The PDK used here is ASAP7 with modified .lib files: the timing, capacitance and power values were changed, while the .lef, .gds and wire RC files are unchanged. All results below are for the modified .lib, and differ from what the original PDK gives.

[src/rtl/alu_issue_ctrl.sv]
// alu_issue_ctrl: decodes integer ops, issues them to a combinational ALU and returns the result on a valid/ready channel
module alu_issue_ctrl #(
  parameter int XLEN = 32,
  parameter int ALU_LAT = 1
) (
  input  logic            clk,
  input  logic            rst,
  input  logic            req_valid,
  output logic            req_ready,
  input  logic [6:0]      req_opcode,
  input  logic [2:0]      req_funct3,
  input  logic [6:0]      req_funct7,
  input  logic [XLEN-1:0] req_rs1,
  input  logic [XLEN-1:0] req_rs2,
  input  logic [XLEN-1:0] req_imm,
  output logic [XLEN-1:0] alu_inp1,
  output logic [XLEN-1:0] alu_inp2,
  output logic [3:0]      alu_ctrl,
  input  logic [XLEN-1:0] alu_out1,
  output logic            rsp_valid,
  input  logic            rsp_ready,
  output logic [XLEN-1:0] rsp_data,
  output logic            rsp_illegal
);
  localparam logic [1:0] IDLE = 2'd0;
  localparam logic [1:0] EXEC = 2'd1;
  localparam logic [1:0] RESP = 2'd2;
  logic [1:0] state;
  logic [3:0] cnt;
  logic [3:0] ctrl;
  logic legal;
  logic is_r, is_i, f7z, f7s, immz, shift;
  logic [XLEN-1:0] op2, inp2;
  assign is_r = req_opcode == 7'b0110011;
  assign is_i = req_opcode == 7'b0010011;
  assign f7z = req_funct7 == 7'b0000000;
  assign f7s = req_funct7 == 7'b0100000;
  assign immz = req_imm[11:5] == 7'b0;
  assign shift = req_funct3[1:0] == 2'b01;
  assign op2 = is_r ? req_rs2 : req_imm;
  assign inp2 = shift ? {{(XLEN-5){1'b0}}, op2[4:0]} : op2;
  assign req_ready = state == IDLE;
  assign rsp_valid = state == RESP;
  // map funct3/funct7 to the ALU ctrl code and flag anything the ALU cannot do
  always_comb begin
    ctrl = 4'b1000;
    legal = 1'b0;
    case (req_funct3)
      3'b000: begin
        ctrl = (is_r & f7s) ? 4'b1010 : 4'b1000;
        legal = is_i | (is_r & (f7z | f7s));
      end
      3'b111: begin
        ctrl = 4'b1100;
        legal = is_i | (is_r & f7z);
      end
      3'b110: begin
        ctrl = 4'b1101;
        legal = is_i | (is_r & f7z);
      end
      3'b001: begin
        ctrl = 4'b0000;
        legal = (is_r & f7z) | (is_i & immz);
      end
      3'b101: begin
        ctrl = 4'b0010;
        legal = (is_r & f7z) | (is_i & immz);
      end
      default: ;
    endcase
  end
  // issue / settle / respond sequencing; illegal ops skip the ALU entirely
  always_ff @(posedge clk) begin
    if (rst) begin
      state <= IDLE;
      cnt <= 4'd0;
      rsp_data <= '0;
      rsp_illegal <= 1'b0;
      alu_inp1 <= '0;
      alu_inp2 <= '0;
      alu_ctrl <= 4'b1000;
    end else begin
      case (state)
        IDLE: if (req_valid) begin
          if (legal) begin
            alu_inp1 <= req_rs1;
            alu_inp2 <= inp2;
            alu_ctrl <= ctrl;
            cnt <= 4'(ALU_LAT - 1);
            state <= EXEC;
          end else begin
            rsp_data <= '0;
            rsp_illegal <= 1'b1;
            state <= RESP;
          end
        end
        EXEC: if (cnt != 4'd0) cnt <= cnt - 4'd1;
        else begin
          rsp_data <= alu_out1;
          rsp_illegal <= 1'b0;
          state <= RESP;
        end
        RESP: if (rsp_ready) state <= IDLE;
        default: state <= IDLE;
      endcase
    end
  end
endmodule
[config.mk]
export PLATFORM = asap7
export DESIGN_NAME = alu_issue_ctrl
export DESIGN_NICKNAME = d
export VERILOG_FILES = /design/src/rtl/alu_issue_ctrl.sv
export SDC_FILE = /design/constraint.sdc
export NUM_CORES = 1
export LEC_CHECK = 0
export BUFFER_PORTS_ARGS = -buffer_cell BUFx2_ASAP7_75t_R
export CAP_MARGIN = 15
export CORE_ASPECT_RATIO = 0.9
export CORE_MARGIN = 3
export CORE_UTILIZATION = 53
export CORNER = TC
export CTS_CLUSTER_DIAMETER = 25
export DETAILED_ROUTE_END_ITERATION = 16
export MAX_ROUTING_LAYER = M5
export PLACE_DENSITY = 0.87
export SYNTH_ARGS = -nofsm -noshare
export SYNTH_HDL_FRONTEND = slang
export SYNTH_SLANG_ARGS = --single-unit
export TC_NLDM_LIB_FILES = /design/modified/asap7sc7p5t_AO_RVT_TT_nldm_211120.lib /design/modified/asap7sc7p5t_INVBUF_RVT_TT_nldm_220122.lib /design/modified/asap7sc7p5t_OA_RVT_TT_nldm_211120.lib /design/modified/asap7sc7p5t_SIMPLE_RVT_TT_nldm_211120.lib /design/modified/asap7sc7p5t_SEQ_RVT_TT_nldm_220123.lib
[constraint.sdc]
# times in ps, capacitances in fF
create_clock -name clk -period 470 [get_ports clk]
set_input_delay 23.5 -clock clk [delete_from_list [all_inputs] [get_ports clk]]
set_output_delay 23.5 -clock clk [all_outputs]
set_load 2 [all_outputs]
[asap7_excerpts/config.mk]
# Excerpt of asap7/config.mk
# A value set with ?= is a default, which the design's own settings replace.
export DONT_USE_CELLS          = *x1p*_ASAP7* *xp*_ASAP7*
export DONT_USE_CELLS          += SDF* ICG*
export MIN_ROUTING_LAYER       ?= M2
export MIN_CLK_ROUTING_LAYER   ?= M4
export MAX_ROUTING_LAYER       ?= M7
[asap7_excerpts/tech.lef]
# Excerpt of asap7/lef/asap7_tech_1x_201209.lef
LAYER M2
  TYPE ROUTING ;
  DIRECTION HORIZONTAL ;
  WIDTH 0.018 ;
  PITCH 0.045 0.036 ;
END M2
LAYER M3
  TYPE ROUTING ;
  DIRECTION VERTICAL ;
  PITCH 0.036 ;
  WIDTH 0.018 ;
END M3
LAYER M4
  TYPE ROUTING ;
  DIRECTION HORIZONTAL ;
  PITCH 0.048 ;
  WIDTH 0.024 ;
END M4
LAYER M5
  TYPE ROUTING ;
  DIRECTION VERTICAL ;
  PITCH 0.048 ;
  WIDTH 0.024 ;
END M5
LAYER M6
  TYPE ROUTING ;
  DIRECTION HORIZONTAL ;
  PITCH 0.064 ;
  WIDTH 0.032 ;
END M6
LAYER M7
  TYPE ROUTING ;
  DIRECTION VERTICAL ;
  PITCH 0.064 ;
  WIDTH 0.032 ;
  TYPE ROUTING ;
  DIRECTION VERTICAL ;
END M7
# Excerpt of asap7/lef/asap7sc7p5t_28_R_1x_220121a.lef
SITE asap7sc7p5t
  CLASS CORE ;
  SIZE 0.054 BY 0.270 ;
END asap7sc7p5t
[asap7_excerpts/setRC.tcl]
# Excerpt of asap7/setRC.tcl
# Resistance in kohm and capacitance in fF, per um of wire. Final timing uses extracted values instead.
set_layer_rc -layer M2 -resistance 4.62311E-02 -capacitance 1.84542E-01
set_layer_rc -layer M3 -resistance 3.63251E-02 -capacitance 1.53955E-01
set_layer_rc -layer M4 -resistance 2.03083E-02 -capacitance 1.89434E-01
set_layer_rc -layer M5 -resistance 1.93005E-02 -capacitance 1.71593E-01
set_layer_rc -layer M6 -resistance 1.18619E-02 -capacitance 1.76146E-01
set_layer_rc -layer M7 -resistance 1.25311E-02 -capacitance 1.47030E-01
set_wire_rc -signal -resistance 3.23151E-02 -capacitance 1.73323E-01
set_wire_rc -clock -resistance 5.13971E-02 -capacitance 1.44549E-01
[asap7_excerpts/modified/cells.lib]
/* modified .lib (not the original values) */
/* An excerpt, not the whole library; the values are the modified ones that the flow read. It holds,
   for a selection of cell families, the type with the most total area after synthesis of the first
   run. It also covers part of the worst setup path after synthesis of the first run. Delay tables
   are given for some arcs of that path, cut to the rows and columns near its slews and loads.
   Further tables are examples, with their first few index points only. All files have the units and
   conditions of the first. Other cells, attributes and tables are omitted. */
/* /design/modified/asap7sc7p5t_AO_RVT_TT_nldm_211120.lib (modified) */
library (asap7sc7p5t_AO_RVT_TT_nldm_211120) {
  delay_model : table_lookup;
  capacitive_load_unit (1,ff);
  leakage_power_unit : "1pW";
  time_unit : "1ps";
  voltage_unit : "1V";
  nom_voltage : 0.7;
  lu_table_template (delay_template_7x7_x1) {
    variable_1 : input_net_transition;
    variable_2 : total_output_net_capacitance;
  }
  cell (AO21x2_ASAP7_75t_R) {
    area : 0.10206;
    pin (Y) {
      direction : output;
      function : "(A1 * A2) + (B)";
      timing () {
        related_pin : "A2";
        timing_sense : positive_unate;
        timing_type : combinational;
        cell_rise (delay_template_7x7_x1) {
          index_1 ("5, 10, 20, 40");
          index_2 ("2.88, 5.76, 11.52");
          values ( \
            "19.8691, 25.1385, 34.8967", \
            "21.1754, 26.4512, 36.222", \
            "23.7292, 28.9887, 38.7554", \
            "28.1697, 33.4663, 43.227" \
          );
        }
      }
    }
    pin (A1) {
      direction : input;
      capacitance : 0.756621;
    }
    pin (A2) {
      direction : input;
      capacitance : 0.777648;
    }
    pin (B) {
      direction : input;
      capacitance : 0.778527;
    }
  }
  cell (AOI21x1_ASAP7_75t_R) {
    area : 0.11664;
    leakage_power () {
      value : 54.5924;
    }
    pin (Y) {
      direction : output;
      function : "(!A1 * !B) + (!A2 * !B)";
    }
    pin (A1) {
      direction : input;
      capacitance : 1.51303;
    }
    pin (A2) {
      direction : input;
      capacitance : 1.31007;
    }
    pin (B) {
      direction : input;
      capacitance : 1.54274;
    }
  }
}
/* /design/modified/asap7sc7p5t_INVBUF_RVT_TT_nldm_220122.lib (modified) */
library (asap7sc7p5t_INVBUF_RVT_TT_nldm_211120) {
  lu_table_template (delay_template_7x7_x1) {
    variable_1 : input_net_transition;
    variable_2 : total_output_net_capacitance;
  }
  power_lut_template (power_template_7x7_x1) {
    variable_1 : input_transition_time;
    variable_2 : total_output_net_capacitance;
  }
  cell (BUFx2_ASAP7_75t_R) {
    area : 0.0729;
    leakage_power () {
      value : 73.67;
    }
    pin (Y) {
      direction : output;
      function : "A";
    }
    pin (A) {
      direction : input;
      capacitance : 0.603735;
    }
  }
  cell (BUFx6f_ASAP7_75t_R) {
    area : 0.1458;
    pin (Y) {
      direction : output;
      function : "A";
      timing () {
        related_pin : "A";
        timing_sense : positive_unate;
        timing_type : combinational;
        cell_fall (delay_template_7x7_x1) {
          index_1 ("20, 40");
          index_2 ("5.76, 11.52, 23.04");
          values ( \
            "16.4352, 19.0727, 23.7665", \
            "20.7216, 23.4507, 28.183" \
          );
        }
      }
    }
    pin (A) {
      direction : input;
      capacitance : 1.35924;
    }
  }
  cell (INVx1_ASAP7_75t_R) {
    area : 0.04374;
    leakage_power () {
      value : 24.5562;
    }
    pin (Y) {
      direction : output;
      function : "!A";
      internal_power () {
        related_pin : "A";
        rise_power (power_template_7x7_x1) {
          index_1 ("5, 10");
          index_2 ("0.72, 1.44");
          values ( \
            "0.175069, 0.17965", \
            "0.167381, 0.171703" \
          );
        }
      }
    }
    pin (A) {
      direction : input;
      capacitance : 0.849301;
    }
  }
  cell (INVx2_ASAP7_75t_R) {
    area : 0.05832;
    pin (Y) {
      direction : output;
      function : "!A";
      timing () {
        related_pin : "A";
        timing_sense : negative_unate;
        timing_type : combinational;
        cell_rise (delay_template_7x7_x1) {
          index_1 ("10, 20, 40");
          index_2 ("5.76, 11.52, 23.04");
          values ( \
            "16.2632, 27.2369, 49.0453", \
            "19.9493, 30.8284, 52.5826", \
            "26.6988, 38.0162, 59.6921" \
          );
        }
      }
    }
    pin (A) {
      direction : input;
      capacitance : 1.63415;
    }
  }
}
/* /design/modified/asap7sc7p5t_OA_RVT_TT_nldm_211120.lib (modified) */
library (asap7sc7p5t_OA_RVT_TT_nldm_211120) {
  lu_table_template (delay_template_7x7_x1) {
    variable_1 : input_net_transition;
    variable_2 : total_output_net_capacitance;
  }
  power_lut_template (power_template_7x7_x1) {
    variable_1 : input_transition_time;
    variable_2 : total_output_net_capacitance;
  }
  cell (OA211x2_ASAP7_75t_R) {
    area : 0.11664;
    leakage_power () {
      value : 139.432;
    }
    pin (Y) {
      direction : output;
      function : "(A1 * B * C) + (A2 * B * C)";
      timing () {
        related_pin : "A1";
        timing_sense : positive_unate;
        timing_type : combinational;
        cell_rise (delay_template_7x7_x1) {
          index_1 ("5, 10");
          index_2 ("1.44, 2.88");
          values ( \
            "15.6295, 18.1169", \
            "16.4666, 18.9571" \
          );
        }
      }
      internal_power () {
        related_pin : "C";
        when : "(!A1 * A2 * B)";
        rise_power (power_template_7x7_x1) {
          index_1 ("5, 10");
          index_2 ("1.44, 2.88");
          values ( \
            "0.184276, 0.190328", \
            "0.182345, 0.188535" \
          );
        }
      }
    }
    pin (A1) {
      direction : input;
      capacitance : 0.473449;
    }
    pin (A2) {
      direction : input;
      capacitance : 0.501401;
    }
    pin (B) {
      direction : input;
      capacitance : 0.381998;
    }
    pin (C) {
      direction : input;
      capacitance : 0.39232;
    }
  }
}
/* /design/modified/asap7sc7p5t_SIMPLE_RVT_TT_nldm_211120.lib (modified) */
library (asap7sc7p5t_SIMPLE_RVT_TT_nldm_211120) {
  lu_table_template (delay_template_7x7_x1) {
    variable_1 : input_net_transition;
    variable_2 : total_output_net_capacitance;
  }
  cell (AND2x4_ASAP7_75t_R) {
    area : 0.1458;
    pin (Y) {
      direction : output;
      function : "(A * B)";
      timing () {
        related_pin : "B";
        timing_sense : positive_unate;
        timing_type : combinational;
        cell_rise (delay_template_7x7_x1) {
          index_1 ("20, 40");
          index_2 ("2.88, 5.76, 11.52");
          values ( \
            "18.7017, 21.5586, 26.5829", \
            "22.6181, 25.5465, 30.6514" \
          );
        }
      }
    }
    pin (A) {
      direction : input;
      capacitance : 1.37058;
    }
    pin (B) {
      direction : input;
      capacitance : 1.3218;
    }
  }
  cell (AND5x1_ASAP7_75t_R) {
    area : 0.11664;
    leakage_power () {
      value : 73.2106;
    }
    pin (Y) {
      direction : output;
      function : "(A * B * C * D * E)";
    }
    pin (A) {
      direction : input;
      capacitance : 0.690708;
    }
    pin (B) {
      direction : input;
      capacitance : 0.626667;
    }
    pin (C) {
      direction : input;
      capacitance : 0.625424;
    }
    pin (D) {
      direction : input;
      capacitance : 0.627352;
    }
    pin (E) {
      direction : input;
      capacitance : 0.676732;
    }
  }
  cell (NAND2x1_ASAP7_75t_R) {
    area : 0.08748;
    leakage_power () {
      value : 40.1436;
    }
    pin (Y) {
      direction : output;
      function : "(!A) + (!B)";
      timing () {
        related_pin : "A";
        timing_sense : negative_unate;
        timing_type : combinational;
        cell_rise (delay_template_7x7_x1) {
          index_1 ("5, 10, 20");
          index_2 ("0.72, 1.44, 2.88");
          values ( \
            "6.22626, 8.00478, 11.4737", \
            "7.2555, 9.0924, 12.5497", \
            "9.45042, 11.2527, 14.7529" \
          );
        }
      }
    }
    pin (A) {
      direction : input;
      capacitance : 1.29714;
    }
    pin (B) {
      direction : input;
      capacitance : 1.29733;
    }
  }
  cell (NOR2x1_ASAP7_75t_R) {
    area : 0.08748;
    leakage_power () {
      value : 32.8251;
    }
    pin (Y) {
      direction : output;
      function : "(!A * !B)";
      timing () {
        related_pin : "A";
        timing_sense : negative_unate;
        timing_type : combinational;
        cell_rise (delay_template_7x7_x1) {
          index_1 ("5, 10, 20");
          index_2 ("0.72, 1.44, 2.88");
          values ( \
            "7.78677, 10.1407, 14.778", \
            "9.04829, 11.4208, 16.0822", \
            "11.0512, 13.6912, 18.3776" \
          );
        }
      }
    }
    pin (A) {
      direction : input;
      capacitance : 1.29175;
    }
    pin (B) {
      direction : input;
      capacitance : 1.31216;
    }
  }
  cell (OR4x1_ASAP7_75t_R) {
    area : 0.10206;
    leakage_power () {
      value : 65.7319;
    }
    pin (Y) {
      direction : output;
      function : "(A) + (B) + (C) + (D)";
      timing () {
        related_pin : "A";
        timing_sense : positive_unate;
        timing_type : combinational;
        cell_rise (delay_template_7x7_x1) {
          index_1 ("5, 10");
          index_2 ("0.72, 1.44, 2.88");
          values ( \
            "6.88321, 8.44672, 11.4165", \
            "7.74761, 9.30373, 12.2762" \
          );
        }
      }
    }
    pin (A) {
      direction : input;
      capacitance : 0.792913;
    }
    pin (B) {
      direction : input;
      capacitance : 0.733967;
    }
    pin (C) {
      direction : input;
      capacitance : 0.728543;
    }
    pin (D) {
      direction : input;
      capacitance : 0.754419;
    }
  }
}
/* /design/modified/asap7sc7p5t_SEQ_RVT_TT_nldm_220123.lib (modified) */
library (asap7sc7p5t_SEQ_RVT_TT_nldm_220123) {
  lu_table_template (delay_template_7x7) {
    variable_1 : input_net_transition;
    variable_2 : total_output_net_capacitance;
  }
  power_lut_template (passive_power_template_7x1) {
    variable_1 : input_transition_time;
  }
  cell (DFFHQNx1_ASAP7_75t_R) {
    area : 0.2916;
    leakage_power () {
      value : 124.058;
    }
    pin (QN) {
      direction : output;
      function : "IQN";
      timing () {
        related_pin : "CLK";
        timing_sense : non_unate;
        timing_type : rising_edge;
        cell_fall (delay_template_7x7) {
          index_1 ("5, 10, 20");
          index_2 ("5.76, 11.52");
          values ( \
            "52.101, 67.162", \
            "53.3702, 68.4275", \
            "55.7604, 70.823" \
          );
        }
      }
    }
    pin (CLK) {
      direction : input;
      capacitance : 0.455747;
      internal_power () {
        when : "(!D * !QN)";
        fall_power (passive_power_template_7x1) {
          index_1 ("5, 10, 20");
          values ( \
            "0.803372, 0.798567, 0.790308" \
          );
        }
      }
    }
    pin (D) {
      direction : input;
      capacitance : 0.536469;
    }
    ff (IQN,IQNN) {
      clocked_on : "CLK";
      next_state : "!D";
    }
  }
}
The following results are with the modified .lib, not the original.
Yosys cells after proc, flatten, opt, wreduce, memory -nomap -nowiden. Cells that the tools add are included.

Input port bits: 149. Output and inout bits: 103. Logic and storage cells: 66. Register bits after elaboration: 107. Bits in latches: 0. Bits in read-only memories: 0. Memories kept: 0. Bits in writable memories: 0.

Bitwise operators: 8. Shift operators: 0. Reduce and logical (&&, ||, !) cells: 12. Muxes and demuxes: 22. Magnitude comparators: 0. Div/mod/pow operators: 0. Multiply operators: 0. Equality and inequality tests: 16. $add $sub $neg: 1.

Operators with widths (number): two-way mux 32 bit (5); one-hot mux 32 bit (2 select lines) (1); one-hot mux 4 bit (5 select lines) (1); equality test 7 x 6 -> 1 bit (second input constant) (2); logical NOT 7 bit (2); two-way mux 4 bit (3); two-way mux 2 bit (5); equality test 3 bit (second input constant) (3); inequality test 2 bit (second input constant) (4); one-hot mux 4 bit (2 select lines) (1); AND reduction 4 bit (2); equality test 7 x 5 -> 1 bit (second input constant) (1); one-hot mux 2 bit (3 select lines) (1); AND reduction 3 bit (2); bitwise AND 1 bit (4); equality test 2 x 1 -> 1 bit (second input constant) (2); inequality test 2 x 1 -> 1 bit (second input constant) (2); bitwise OR 1 bit (4); nonzero test 4 bit (1); OR reduction 2 bit (2); subtractor 4 x 1 -> 4 bit (second input constant) (1); equality test 3 x 1 -> 1 bit (second input constant) (1); logical NOT 3 bit (1); two-way mux 1 bit (3); 5 further kinds (5).

Longest topological paths before layout. Gate-level depths: netlist of the first run.

Depth in word-level cells: 8. Depth in mapped cells: 9.

Least setup slack after synthesis of the first run. No wires, ideal clock.

Path kind: reg-to-reg. Start: register state[0]. End: register state[1]. Arrival: 195.5 ps. Buffers on the path: 1. Data required time: 454.9 ps. Setup time: 15.1 ps. Stages on the path, launching flop included: 8. Slack: 259.5 ps. Period minus slack after synthesis: 210.5 ps. Cells stage by stage: DFFHQNx1 -> INVx2 -> AND2x4 -> AO21x2 -> INVx1 -> AO21x2 -> BUFx6f -> AOI21x1.

Word-level cells in the longest chain between the ends: 3.

Ends and longest elaborated chain: start, declared (line 28) `logic [1:0] state;`; start signal, assigned (line 75) `state <= IDLE;`; start signal, assigned (line 90) `state <= EXEC;`; start signal, assigned (line 94) `state <= RESP;`; equality test 2 bit, or another cell as far along (line 83) `case (state)`; inequality test 2 x 1 -> 1 bit (no line) or inequality test 2 bit (tied branches); AND reduction 3 bit (no line).

Parallel ways exist; a longest one is shown, timed or not. A chain may end at the register's enable or synchronous reset.

Worst setup path in the final report of the first run.
Start: register state[1]. End: register rsp_data[21].

Word-level cells in the longest chain between the ends: 3.

Ends and longest elaborated chain: equality test 2 x 1 -> 1 bit or logical NOT 2 bit (tied branches) (line 83); inequality test 2 bit (no line) or nonzero test 2 bit (tied branches); AND reduction 4 bit (no line); end signal, assigned (line 99) `rsp_data <= alu_out1;`; end, declared (line 22) `output logic [XLEN-1:0] rsp_data,`.

Parallel ways exist; a longest one is shown, timed or not.

The excerpt's cells in the synthesized netlist of the first run.
Cells by type: DFFHQNx1 (number 107, area of all instances 31.201 um^2); INVx1 (number 112, area of all instances 4.899 um^2); OA211x2 (number 39, area of all instances 4.549 um^2); NAND2x1 (number 50, area of all instances 4.374 um^2); AND5x1 (number 32, area of all instances 3.732 um^2); AOI21x1 (number 29, area of all instances 3.383 um^2); AO21x2 (number 31, area of all instances 3.164 um^2); NOR2x1 (number 34, area of all instances 2.974 um^2); BUFx2 (number 34, area of all instances 2.479 um^2); OR4x1 (number 11, area of all instances 1.123 um^2); BUFx6f (number 5, area of all instances 0.729 um^2); AND2x4 (number 2, area of all instances 0.292 um^2); INVx2 (number 1, area of all instances 0.058 um^2); other types (17) (number 114, area of all instances 12.349 um^2); all cells (number 601, area of all instances 75.306 um^2).

Slew, load and delay along the worst setup path after synthesis of the first run. No wires, ideal clock.

Path kind: reg-to-reg. Clock arrival at the launching flip-flop: 0.0 ps.

Arc by arc: DFFHQNx1 (arc CLK to QN, edge in and out rise to fall, slew at the input 0.0 ps, output load 5.87 fF, arc delay 51.1 ps); INVx2 (arc A to Y, edge in and out fall to rise, slew at the input 39.3 ps, output load 6.31 fF, arc delay 27.5 ps); AND2x4 (arc B to Y, edge in and out rise to rise, slew at the input 33.8 ps, output load 4.83 fF, arc delay 23.4 ps); AO21x2 (arc A2 to Y, edge in and out rise to rise, slew at the input 13.1 ps, output load 4.01 fF, arc delay 24.0 ps); INVx1 (arc A to Y, edge in and out rise to fall, slew at the input 19.1 ps, output load 0.78 fF, arc delay 9.7 ps); AO21x2 (arc B to Y, edge in and out fall to fall, slew at the input 10.1 ps, output load 7.51 fF, arc delay 32.3 ps); BUFx6f (arc A to Y, edge in and out fall to fall, slew at the input 25.9 ps, output load 8.23 fF, arc delay 18.9 ps); AOI21x1 (arc A1 to Y, edge in and out fall to rise, slew at the input 10.1 ps, output load 0.54 fF, arc delay 8.5 ps).

Arrival: 195.5 ps. Data required time: 454.9 ps. Slack: 259.5 ps.

The following results are with the modified .lib, not the original.
==> flow_metrics.tcl, run 1 <==
set metrics [dict create \
    finish.cell_count_without_fillers 967 \
    synth_area_per_cell_um2 0.125 \
    syn-cell-area_um2 75.3 \
    grt_start_max_net_pins 46 \
    cts.sinks 107 \
    num_vias 6571 \
    layout-drive-gt1-share_pct 51.0 \
    diodes 0 \
    tritoncts.num_buffers 9 \
    postCtsSetupBuffers 0 \
    hold_start "req_rs2[20]" \
    path_buf_inv 1 \
    crit_path_end_kind "flop" \
    max_slew.worst_pin.slew_ps 210 \
    required_ps 512 \
    netlist_top_cells_area "DFFHQNx1 41%, INVx1 6.5%, OA211x2 6.0%" \
    cts.reportedPaths.clkPinSlew_ps 21 \
    dp_wirelength_um 1870 \
    cp_slowest_cell "DFFHQNx1" \
    detail_route.vias_per_cell 6.80 \
    timing.critical_path.fanout_max 34 \
    grt_setup_unrepaired "false" \
    die_h_um 17.3 \
    yosys_warnings 1 \
    slew-limit-headroom_pct 34.4 \
    synth-main-ff-cell "DFFHQNx1" \
    worst_setup_path_startpoint "state[1]$_SDFFE_PP0P_" \
    drt_pass1_iterations 4 \
    drt-initial-drc-count 235 \
    timing.fmax_mhz 2960 \
    hold_path.class "in2reg" \
    n_fill_cell 637 \
    overall_fraction_of_global_route_tracks_in_use_pct 11.4 \
    startpoint_type "flop" \
    final_ant_viol_nets 0 \
    areaGrowthSynthToFinish_pct 31.0 \
    worst_hold_slack_ps 2.85 \
    netlist_instances 601 \
    timing.critical_path.arrival_ps 380 \
    layout_commonest_cell "BUFx2" \
    total_power_mw 0.589 \
    final-setup-viol-count 0 \
    postSynth.asyncResetShare_pct 0 \
    numPortBuffers 251 \
    skew_ps 3.06 \
    cts_tree "done" \
    worst_path_most_repeated_cell "AO21x2" \
    top_level_ports 252 \
    synth_fp_nets 750 \
    post_synth_num_cell_types 30 \
    final.period_utilization_pct 71.9 \
    mostFrequentLayoutCells "314 x BUFx2, 111 x INVx1, 107 x DFFHQNx1, 50 x NAND2x1, 39 x OA211x2" \
    gp_congestion 0.616 \
    worstReg2RegStart "state[1]$_SDFFE_PP0P_" \
    dieWidth_um 18.6 \
    routed_wirelength_um 2420 \
    post_drt_wl_per_cell_um 2.51 \
    global_route.overflow_total 0 \
    setup-tns-final_ps 0 \
    die_area_um2 321 \
    grt_pass1_vias 6253 \
    report.final.hold_viol_count 0 \
    cts.root.buffer_cell "BUFx4" \
    synth_top_area_share_pct 41.4 \
    leakagePower_nw 54.9 \
    initial_util_pct 55.7 \
    period_minus_slack_ps 338 \
    postSynthRegisterBits 107 \
    power_density_mw_per_mm2 5970 \
    cap_violations 0 \
    largest_buffer_count_on_any_clock_path 2 \
    drc_violations 0 \
    netlist.top_cell.by_area "DFFHQNx1" \
    critical_path.top_delay_family "compound AO/OA/AOI/OAI gates" \
    synth_sequential_area_ratio_pct 41.4 \
    cpPeakStageDelay_ps 94 \
    h_tree_levels 3 \
    multi_input_comb_area_um2 35.2 \
    grt_first_pass_wirelength_um 3550 \
    cp_cell_sequence "AND3x1 -> AO21x2 -> INVx1 -> AO21x2 -> AO21x2" \
    timing_max_transition_violations_final 0 \
    num-nets-final 1032 \
    status "finished, final reports clean" \
    clock_latency_ps 45 \
    ir_drop_mv 2.28 \
    criticalPathCategory "reg2reg" \
    ff_latch_area_um2 31.2 \
    placeableCoreArea_um2 135 \
    row_count 40 \
    dp_cells 891 \
]
==> registers in the layout (all words and copies together), names as in the netlist <==
| signal | flops |
|---|---|
| alu_inp2 | 32 |
| rsp_illegal | 1 |
| alu_inp1 | 32 |
| rsp_data | 32 |
| alu_ctrl | 4 |
| state | 2 |
| cnt | 4 |
==> worst reg2reg max path, stage delays in order (launching register included) <==
cell      delay, ps
DFFHQNx1         94
AND3x1           46
AO21x2           59
INVx1            22
AO21x2           62
AO21x2           52
==> final cells by class <==
class / count / area share [%]
timing repair buffer: 318 / 23.6
clock inverter: 1 / 0.0591
tap: 80 / 2.36
clock buffer: 14 / 1.64
multi-input combinational: 334 / 35.7
inverter: 113 / 5.04
sequential: 107 / 31.6
==> power breakdown <==
group	switching, mW	leakage, nW	internal (mW)
Combinational	0.0344	41.2	0.0335
Sequential	0.00176	12.6	0.377
Clock	0.0815	1.10	0.0605
==> what timing repair did <==
item	CTS	global route
resized for setup	0	0
hold buffers	61	0
hold endpoints to repair	61	0
==> through the flow <==
step           setup WS, ps  area, µm²  utilization [%]
2_1_floorplan           259       75.3                -
5_1_grt                 127       98.7             72.9
3_3_place_gp            148       92.5             68.4
6_report                132       98.7             72.9
3_5_place_dp            144       92.5             68.4
4_1_cts                 141       98.7             72.9
==> kinds of logic after synthesis <==
group | after synthesis | share of synthesized area [%]
AND/OR/NAND/NOR | 185 | 23.4
buffers and inverters | 160 | 11.8
AO/OA/AOI/OAI | 149 | 23.4
flip-flops | 107 | 41.4
==> Yosys cell counts (7+ instances only) <==
cell type	count
AND5x1	32
NAND2x1	50
OR3x1	8
BUFx3	7
OR4x1	11
AO21x2	31
DFFHQNx1	107
BUFx2	34
AOI21x1	29
OAI22x1	28
INVx1	112
AO21x1	13
AND2x2	34
OA211x2	39
NOR2x1	34
==> routing by layer <==
| layer | vias to the layer above | GRT usage (%) | wire, µm |
|---|---|---|---|
| M1 | 2576 | - | - |
| M2 | 3260 | 16.7 | 793 |
| M3 | 591 | 15.7 | 999 |
| M4 | 144 | 6.16 | 406 |
| M5 | 0 | 4.78 | 223 |
| M6 | 0 | - | 0 |
| M7 | - | - | 0 |
==> final timing paths <==
path / slack (ps) / cells after the start / end
max: 132 / 5 / rsp_data[21]$_SDFFE_PP0P_
min: 3 / 4 / alu_inp2[20]$_SDFFE_PP0P_
max reg2reg: 132 / 5 / rsp_data[21]$_SDFFE_PP0P_
min reg2reg: 36 / 1 / alu_inp2[8]$_SDFFE_PP0P_
Note: power is estimated with default switching activity, not from simulation.
==> run 2: changes to the inputs <==
--- a/config.mk
+++ b/config.mk
@@ -5,16 +5,17 @@
 export SDC_FILE = /design/constraint.sdc
 export NUM_CORES = 1
 export LEC_CHECK = 0
+export ABC_AREA = 1
 export BUFFER_PORTS_ARGS = -buffer_cell BUFx2_ASAP7_75t_R
 export CAP_MARGIN = 15
 export CORE_ASPECT_RATIO = 0.9
 export CORE_MARGIN = 3
-export CORE_UTILIZATION = 53
+export CORE_UTILIZATION = 52
 export CORNER = TC
 export CTS_CLUSTER_DIAMETER = 25
 export DETAILED_ROUTE_END_ITERATION = 16
 export MAX_ROUTING_LAYER = M5
-export PLACE_DENSITY = 0.87
+export PLACE_DENSITY = 0.83
 export SYNTH_ARGS = -nofsm -noshare
 export SYNTH_HDL_FRONTEND = slang
 export SYNTH_SLANG_ARGS = --single-unit
==> constraint.sdc (replaced) <==
# times in ps, capacitances in fF
create_clock -name clk -period 340 [get_ports clk]
set_input_delay 17 -clock clk [delete_from_list [all_inputs] [get_ports clk]]
set_output_delay 17 -clock clk [all_outputs]
set_load 2 [all_outputs]
The following results are with the modified .lib, not the original.
==> run 2 against run 1 <==
Net effect: global-route usage decreased by 0.57 points; final cell count increased by 24%; synthesized area increased by 17%; power increased by 65%; setup slack got worse by 18 ps; critical path type unchanged; largest power group unchanged.
==> flow_metrics.tcl, run 2 <==
set metrics [dict create \
    status "finished, final reports clean" \
    n_fill_cell 852 \
    setup-tns-final_ps 0 \
    synth_area_per_cell_um2 0.115 \
    h_tree_levels 3 \
    leakagePower_nw 64.2 \
    num_vias 7254 \
    seq_power_share_pct 56.8 \
    layout-drive-gt1-share_pct 46.0 \
    synth-main-ff-cell "DFFHQNx1" \
    final.period_utilization_pct 66.4 \
    biggestRegsByFlops "alu_inp1: 32 flops, alu_inp2: 32 flops, rsp_data: 32 flops" \
    synth_sequential_area_ratio_pct 35.3 \
    drt-initial-drc-count 168 \
    cts.root.buffer_cell "BUFx4" \
    overall_fraction_of_global_route_tracks_in_use_pct 10.8 \
    syn-cell-area_um2 88.4 \
    yosys_warnings 1 \
    final_ant_viol_nets 0 \
    grt_first_pass_wirelength_um 3840 \
    postSynthRegisterBits 107 \
    startpoint_type "flop" \
    synth_fp_nets 918 \
    worst_path_most_repeated_cell "INVx1" \
    drc_violations 0 \
    skew_ps 3.34 \
    hold_path.class "in2reg" \
    p_clk_share_pct 22.2 \
    diodes 0 \
    netlist_top_cells_area "DFFHQNx1 35%, OAI21x1 11%, INVx1 7.4%" \
    detail_route.vias_per_cell 6.06 \
    die_area_um2 363 \
    dieWidth_um 19.7 \
    timing.fmax_mhz 4430 \
    post_route_cell_area_um2 115 \
    routed_wirelength_um 2540 \
    final-setup-viol-count 0 \
    postSynth.asyncResetShare_pct 0 \
    period_minus_slack_ps 226 \
    pwr-share-comb_pct 21.1 \
    row_count 44 \
    cp_slowest_cell "DFFHQNx1" \
    post_drt_wl_per_cell_um 2.12 \
    die_h_um 18.4 \
    timing_max_transition_violations_final 0 \
    tritoncts.num_buffers 9 \
    global_route.overflow_total 0 \
    drt_pass1_iterations 4 \
    mostFrequentLayoutCells "367 x BUFx2, 149 x INVx1, 107 x DFFHQNx1, 84 x OAI21x1, 66 x NOR2x1" \
    final_core_utilization_pct 70.8 \
    ff_latch_area_um2 31.2 \
    crit_path_end_kind "flop" \
    top_level_ports 252 \
    report.final.hold_viol_count 0 \
    timing.critical_path.arrival_ps 263 \
    power_density_mw_per_mm2 8420 \
    initial_util_pct 54.3 \
    grt_pass1_vias 7069 \
    areaGrowthSynthToFinish_pct 30.5 \
    cts.sinks 107 \
    cp_cell_sequence "AND3x2 -> INVx1 -> NAND2x1 -> INVx1 -> BUFx3 -> OA21x2 -> NOR2x1" \
    clock_latency_ps 47 \
    max_slew.worst_pin.slew_ps 162 \
    synth_top_area_share_pct 35.3 \
    slew-limit-headroom_pct 49.4 \
    path_buf_inv 3 \
    cap_violations 0 \
    grt_setup_unrepaired "false" \
    netlist_instances 769 \
    dp_wirelength_um 1930 \
    critical_path.top_delay_family "simple AND/OR/NAND/NOR gates" \
    p_switching_mw 0.247 \
    cts_tree "done" \
    cpPeakStageDelay_ps 63 \
    num-nets-final 1254 \
    placed_area_um2 105 \
    post_synth_num_cell_types 23 \
    numPortBuffers 251 \
    synthTopCellsByCount "150 x INVx1, 107 x DFFHQNx1, 84 x OAI21x1" \
    ir_drop_mv 3.00 \
    synth_most_common_cell "INVx1" \
    layout_commonest_cell "BUFx2" \
    gp_congestion 0.580 \
    timing.critical_path.fanout_max 32 \
    grt_start_max_net_pins 59 \
    worst_hold_slack_ps 2.74 \
    netlist.top_cell.by_area "DFFHQNx1" \
    cts.reportedPaths.clkPinSlew_ps 22 \
    placeableCoreArea_um2 163 \
    netSwitchingFraction_pct 25.4 \
    multi_input_comb_area_um2 45.2 \
    internal_power_mw 0.724 \
    required_ps 377 \
    largest_buffer_count_on_any_clock_path 2 \
    postCtsSetupBuffers 0 \
    criticalPathCategory "reg2reg" \
]
## run 2: changes by cell type after synthesis, sizes merged, moves of 32 or more
| cell | change |
|---|---|
| OAI21 | +83 |
| OA21 | +60 |
| OA211 | -39 |
| INV | +38 |
| AND5 | -32 |
| NOR2 | +32 |
## run 2: timing repair
item / CTS / global route
hold endpoints to repair: 73 / 0
hold buffers: 116 / 0
resized for setup: 0 / 0
## run 2: layout make-up
class                           instances  area share, %
Inverter                              151           5.76
Multi-Input combinational cell        457           39.2
Sequential cell                       107           27.0
Clock buffer                           10           1.18
Clock inverter                          5          0.354
Timing Repair Buffer                  379           24.3
Tap cell                               88           2.22
## run 2: stage by stage
stage / power (mW) / instances / setup WS (ps)
floorplan: 0.702 / 769 / 142
CTS: 0.974 / 1197 / 117
global placement: 0.754 / 1066 / 81.9
finish: 0.971 / 1197 / 114
global route: 0.994 / 1197 / 106
detailed placement: 0.755 / 1066 / 78.3
## run 2: final timing paths
kind	from	to	slack, ps	cells after the start
max	state[1]$_SDFFE_PP0P_	rsp_data[22]$_SDFFE_PP0P_	114	7
min	req_funct3[1]	alu_ctrl[2]$_SDFFE_PP0P_	3	4
max reg2reg	state[1]$_SDFFE_PP0P_	rsp_data[22]$_SDFFE_PP0P_	114	7
min reg2reg	rsp_illegal$_SDFFE_PP0P_	rsp_illegal$_SDFFE_PP0P_	41	1
## run 2: power by group through the flow
stage,registers (mW),clock network [mW],logic [mW]
floorplan,0.571,0,0.131
global placement,0.573,0,0.181
detailed placement,0.573,0,0.182
CTS,0.552,0.218,0.204
global route,0.552,0.228,0.215
finish,0.551,0.215,0.205
## run 2: logic make-up after synthesis
logic type / share of synthesized area, %
AOI/OAI and AO/OA: 27.4
buffers and inverters: 13.6
DFF: 35.3
and+or+nand+nor: 23.7
## run 2: worst min-delay path, stage by stage
cell and delay [ps]:
BUFx2 13, NAND2x1 9, NOR2x1 8, OA21x2 13
## run 2: routing by layer
metal	vias up	wire length, µm	track usage (%)
M1	3078	-	-
M3	463	1020	14.2
M6	0	0	-
M5	0	166	3.24
M7	-	0	-
M2	3578	838	15.9
M4	135	512	8.08
==> run 3: changes to the inputs <==
--- a/config.mk
+++ b/config.mk
@@ -5,17 +5,17 @@
 export SDC_FILE = /design/constraint.sdc
 export NUM_CORES = 1
 export LEC_CHECK = 0
-export ABC_AREA = 1
+export ABC_AREA = 0
 export BUFFER_PORTS_ARGS = -buffer_cell BUFx2_ASAP7_75t_R
 export CAP_MARGIN = 15
 export CORE_ASPECT_RATIO = 0.9
 export CORE_MARGIN = 3
-export CORE_UTILIZATION = 52
+export CORE_UTILIZATION = 45
 export CORNER = TC
 export CTS_CLUSTER_DIAMETER = 25
 export DETAILED_ROUTE_END_ITERATION = 16
 export MAX_ROUTING_LAYER = M5
-export PLACE_DENSITY = 0.83
+export PLACE_DENSITY = 0.79
 export SYNTH_ARGS = -nofsm -noshare
 export SYNTH_HDL_FRONTEND = slang
 export SYNTH_SLANG_ARGS = --single-unit
==> constraint.sdc (replaced) <==
# times in ps, capacitances in fF
create_clock -name clk -period 190 [get_ports clk]
set_input_delay 9.5 -clock clk [delete_from_list [all_inputs] [get_ports clk]]
set_output_delay 9.5 -clock clk [all_outputs]
set_load 2 [all_outputs]
The following results are with the modified .lib, not the original.
==> run 3 against run 2 <==
Net effect: sequential share of layout area is essentially flat; combinational power grew 16%; clock power grew 63%; final cell count shrank 1.5%; non-clock buffer count grew 142; critical path depth grew 1; clock skew is essentially flat; highest routed layer unchanged.
==> flow_metrics.tcl, run 3 (synthesis gave the netlist of run 1 again) <==
set metrics [dict create \
    status "finished, final reports clean" \
    clock_latency_ps 47 \
    final-setup-viol-count 0 \
    drt_pass1_iterations 4 \
    internal_power_mw 1.18 \
    final.period_utilization_pct 99.6 \
    skew_ps 3.33 \
    max_slew.worst_pin.slew_ps 128 \
    placement.setup.worst_slack_ps 4.00 \
    gp_congestion 0.587 \
    seq_power_share_pct 61.3 \
    dieWidth_um 19.6 \
    global_route.overflow_total 0 \
    hold_start "rsp_ready" \
    die_h_um 18.3 \
    grt_start_max_net_pins 63 \
    worst_hold_slack_ps 3.27 \
    period_minus_slack_ps 189 \
    timing.critical_path.fanout_max 7 \
    initial_util_pct 46.6 \
    m4WireLength_um 368 \
    numPortBuffers 251 \
    placeableCoreArea_um2 162 \
    timing.fmax_mhz 5280 \
    reg2reg_to "alu_inp1[19]$_SDFFE_PP0P_" \
    hold_path.class "in2reg" \
    cts.sinks 107 \
    routedLengthm2_um 865 \
    pwr-share-comb_pct 15.6 \
    report.final.hold_viol_count 0 \
    netSwitchingFraction_pct 22.0 \
    mostFrequentLayoutCells "484 x BUFx2, 110 x INVx1, 106 x DFFHQNx1, 48 x NAND2x1, 39 x OA211x2" \
    row_count 44 \
    setup-tns-final_ps 0 \
    areaGrowthSynthToFinish_pct 53.6 \
    criticalPathCategory "reg2reg" \
    post_drt_wl_per_cell_um 2.31 \
    cts_tree "done" \
    layout_commonest_cell "BUFx2" \
    grt_setup_unrepaired "true" \
    crit_path_end_kind "flop" \
    layout-drive-gt1-share_pct 60.5 \
    post_route_cell_area_um2 116 \
    cap_violations 0 \
    diodes 0 \
    largest_buffer_count_on_any_clock_path 2 \
    tritoncts.num_buffers 9 \
    h_tree_levels 3 \
    grt_first_pass_wirelength_um 3840 \
    m3_wire_length_um 1280 \
    drc_violations 0 \
    routed_wirelength_um 2720 \
    power_density_mw_per_mm2 13100 \
    ir_drop_mv 5.45 \
    leakagePower_nw 67.4 \
    rrSetupSlack_ps 0.7 \
    biggestRegsByFlops "alu_inp1: 32 flops, alu_inp2: 32 flops, rsp_data: 32 flops" \
    finish.cell_count_without_fillers 1179 \
    slew-limit-headroom_pct 60.0 \
    hold_path_end "state[1]$_SDFFE_PP0P_" \
    timing_max_transition_violations_final 0 \
    num_vias 7536 \
    die_area_um2 359 \
    worstReg2RegStart "state[1]$_SDFFE_PP0P_" \
    placed_area_um2 96.0 \
    worstHoldPathCells 5 \
    total_power_mw 1.52 \
    worstRegToRegCells 8 \
    top_level_ports 252 \
    cts.root.buffer_cell "BUFx4" \
    grt_pass1_vias 6825 \
    final_core_utilization_pct 71.5 \
    n_fill_cell 762 \
    required_ps 229 \
    timing.critical_path.arrival_ps 228 \
    cts.reportedPaths.clkPinSlew_ps 21 \
    detail_route.vias_per_cell 6.39 \
    startpoint_type "flop" \
    final_ant_viol_nets 0 \
    drt-initial-drc-count 228 \
    overall_fraction_of_global_route_tracks_in_use_pct 11.0 \
    p_clk_share_pct 23.0 \
    p_switching_mw 0.334 \
    num-nets-final 1235 \
    dp_cells 924 \
    dp_wirelength_um 1880 \
    postLayoutSetupSlackWorst_ps 0.721 \
]
==> run 3: how the worst max path moves through the flow <==
stage	to	slack (ps)	startpoint
2_1_floorplan	state[1]$_SDFFE_PP0P_	-12	state[0]$_SDFFE_PP0P_
3_3_place_gp	rsp_data[14]$_SDFFE_PP0P_	6	state[0]$_SDFFE_PP0P_
3_5_place_dp	rsp_data[23]$_SDFFE_PP0P_	4	state[0]$_SDFFE_PP0P_
4_1_cts	rsp_data[23]$_SDFFE_PP0P_	0.4	state[0]$_SDFFE_PP0P_
5_1_grt	alu_inp1[15]$_SDFFE_PP0P_	-4	state[1]$_SDFFE_PP0P_
6_report	alu_inp1[19]$_SDFFE_PP0P_	0.7	state[1]$_SDFFE_PP0P_
==> run 3: area by class of cell <==
cell class	count	area [µm²]	share of cell area [%]
Timing Repair Buffer	521	40.0	34.6
Multi-Input combinational cell	334	35.3	30.6
Sequential cell	107	31.2	27.0
Inverter	113	5.00	4.32
Tap cell	88	2.57	2.22
Clock buffer	11	1.20	1.03
Clock inverter	5	0.365	0.315
==> run 3: layer usage <==
layer  share of wire, %  up-vias  GRT usage, %
M6                    0        0             -
M7                    0        -             -
M2                   32     3804          15.8
M4                   14      149          5.10
M3                   47      600          16.8
M1                    -     2983             -
M5                  7.5        0          3.89
==> run 3: power by group through the flow <==
stage	Sequential (mW)	Combinational, mW	Clock, mW
3_5_place_dp	0.971	0.156	0
3_3_place_gp	0.971	0.155	0
6_report	0.932	0.237	0.350
2_1_floorplan	0.971	0.0889	0
4_1_cts	0.932	0.215	0.352
5_1_grt	0.931	0.246	0.371
==> run 3: timing repair <==
action | 4_1_cts | 5_1_grt
endpoints found under the hold margin | 103 | 43
setup endpoints to repair | 1 | 60
cloned | 0 | 3
setup buffers | 1 | 3
hold buffers | 189 | 43
pin swaps | 0 | 18
gates resized for setup | 4 | 13
==> run 3: critical path: stages, from the launching register on <==
cell	delay, ps
DFFHQNx1	42
BUFx3	16
AND2x4	17
NAND2x2	6
OR5x1	26
OA21x2	26
BUFx4f	22
NAND2x1	8
OA211x2	16
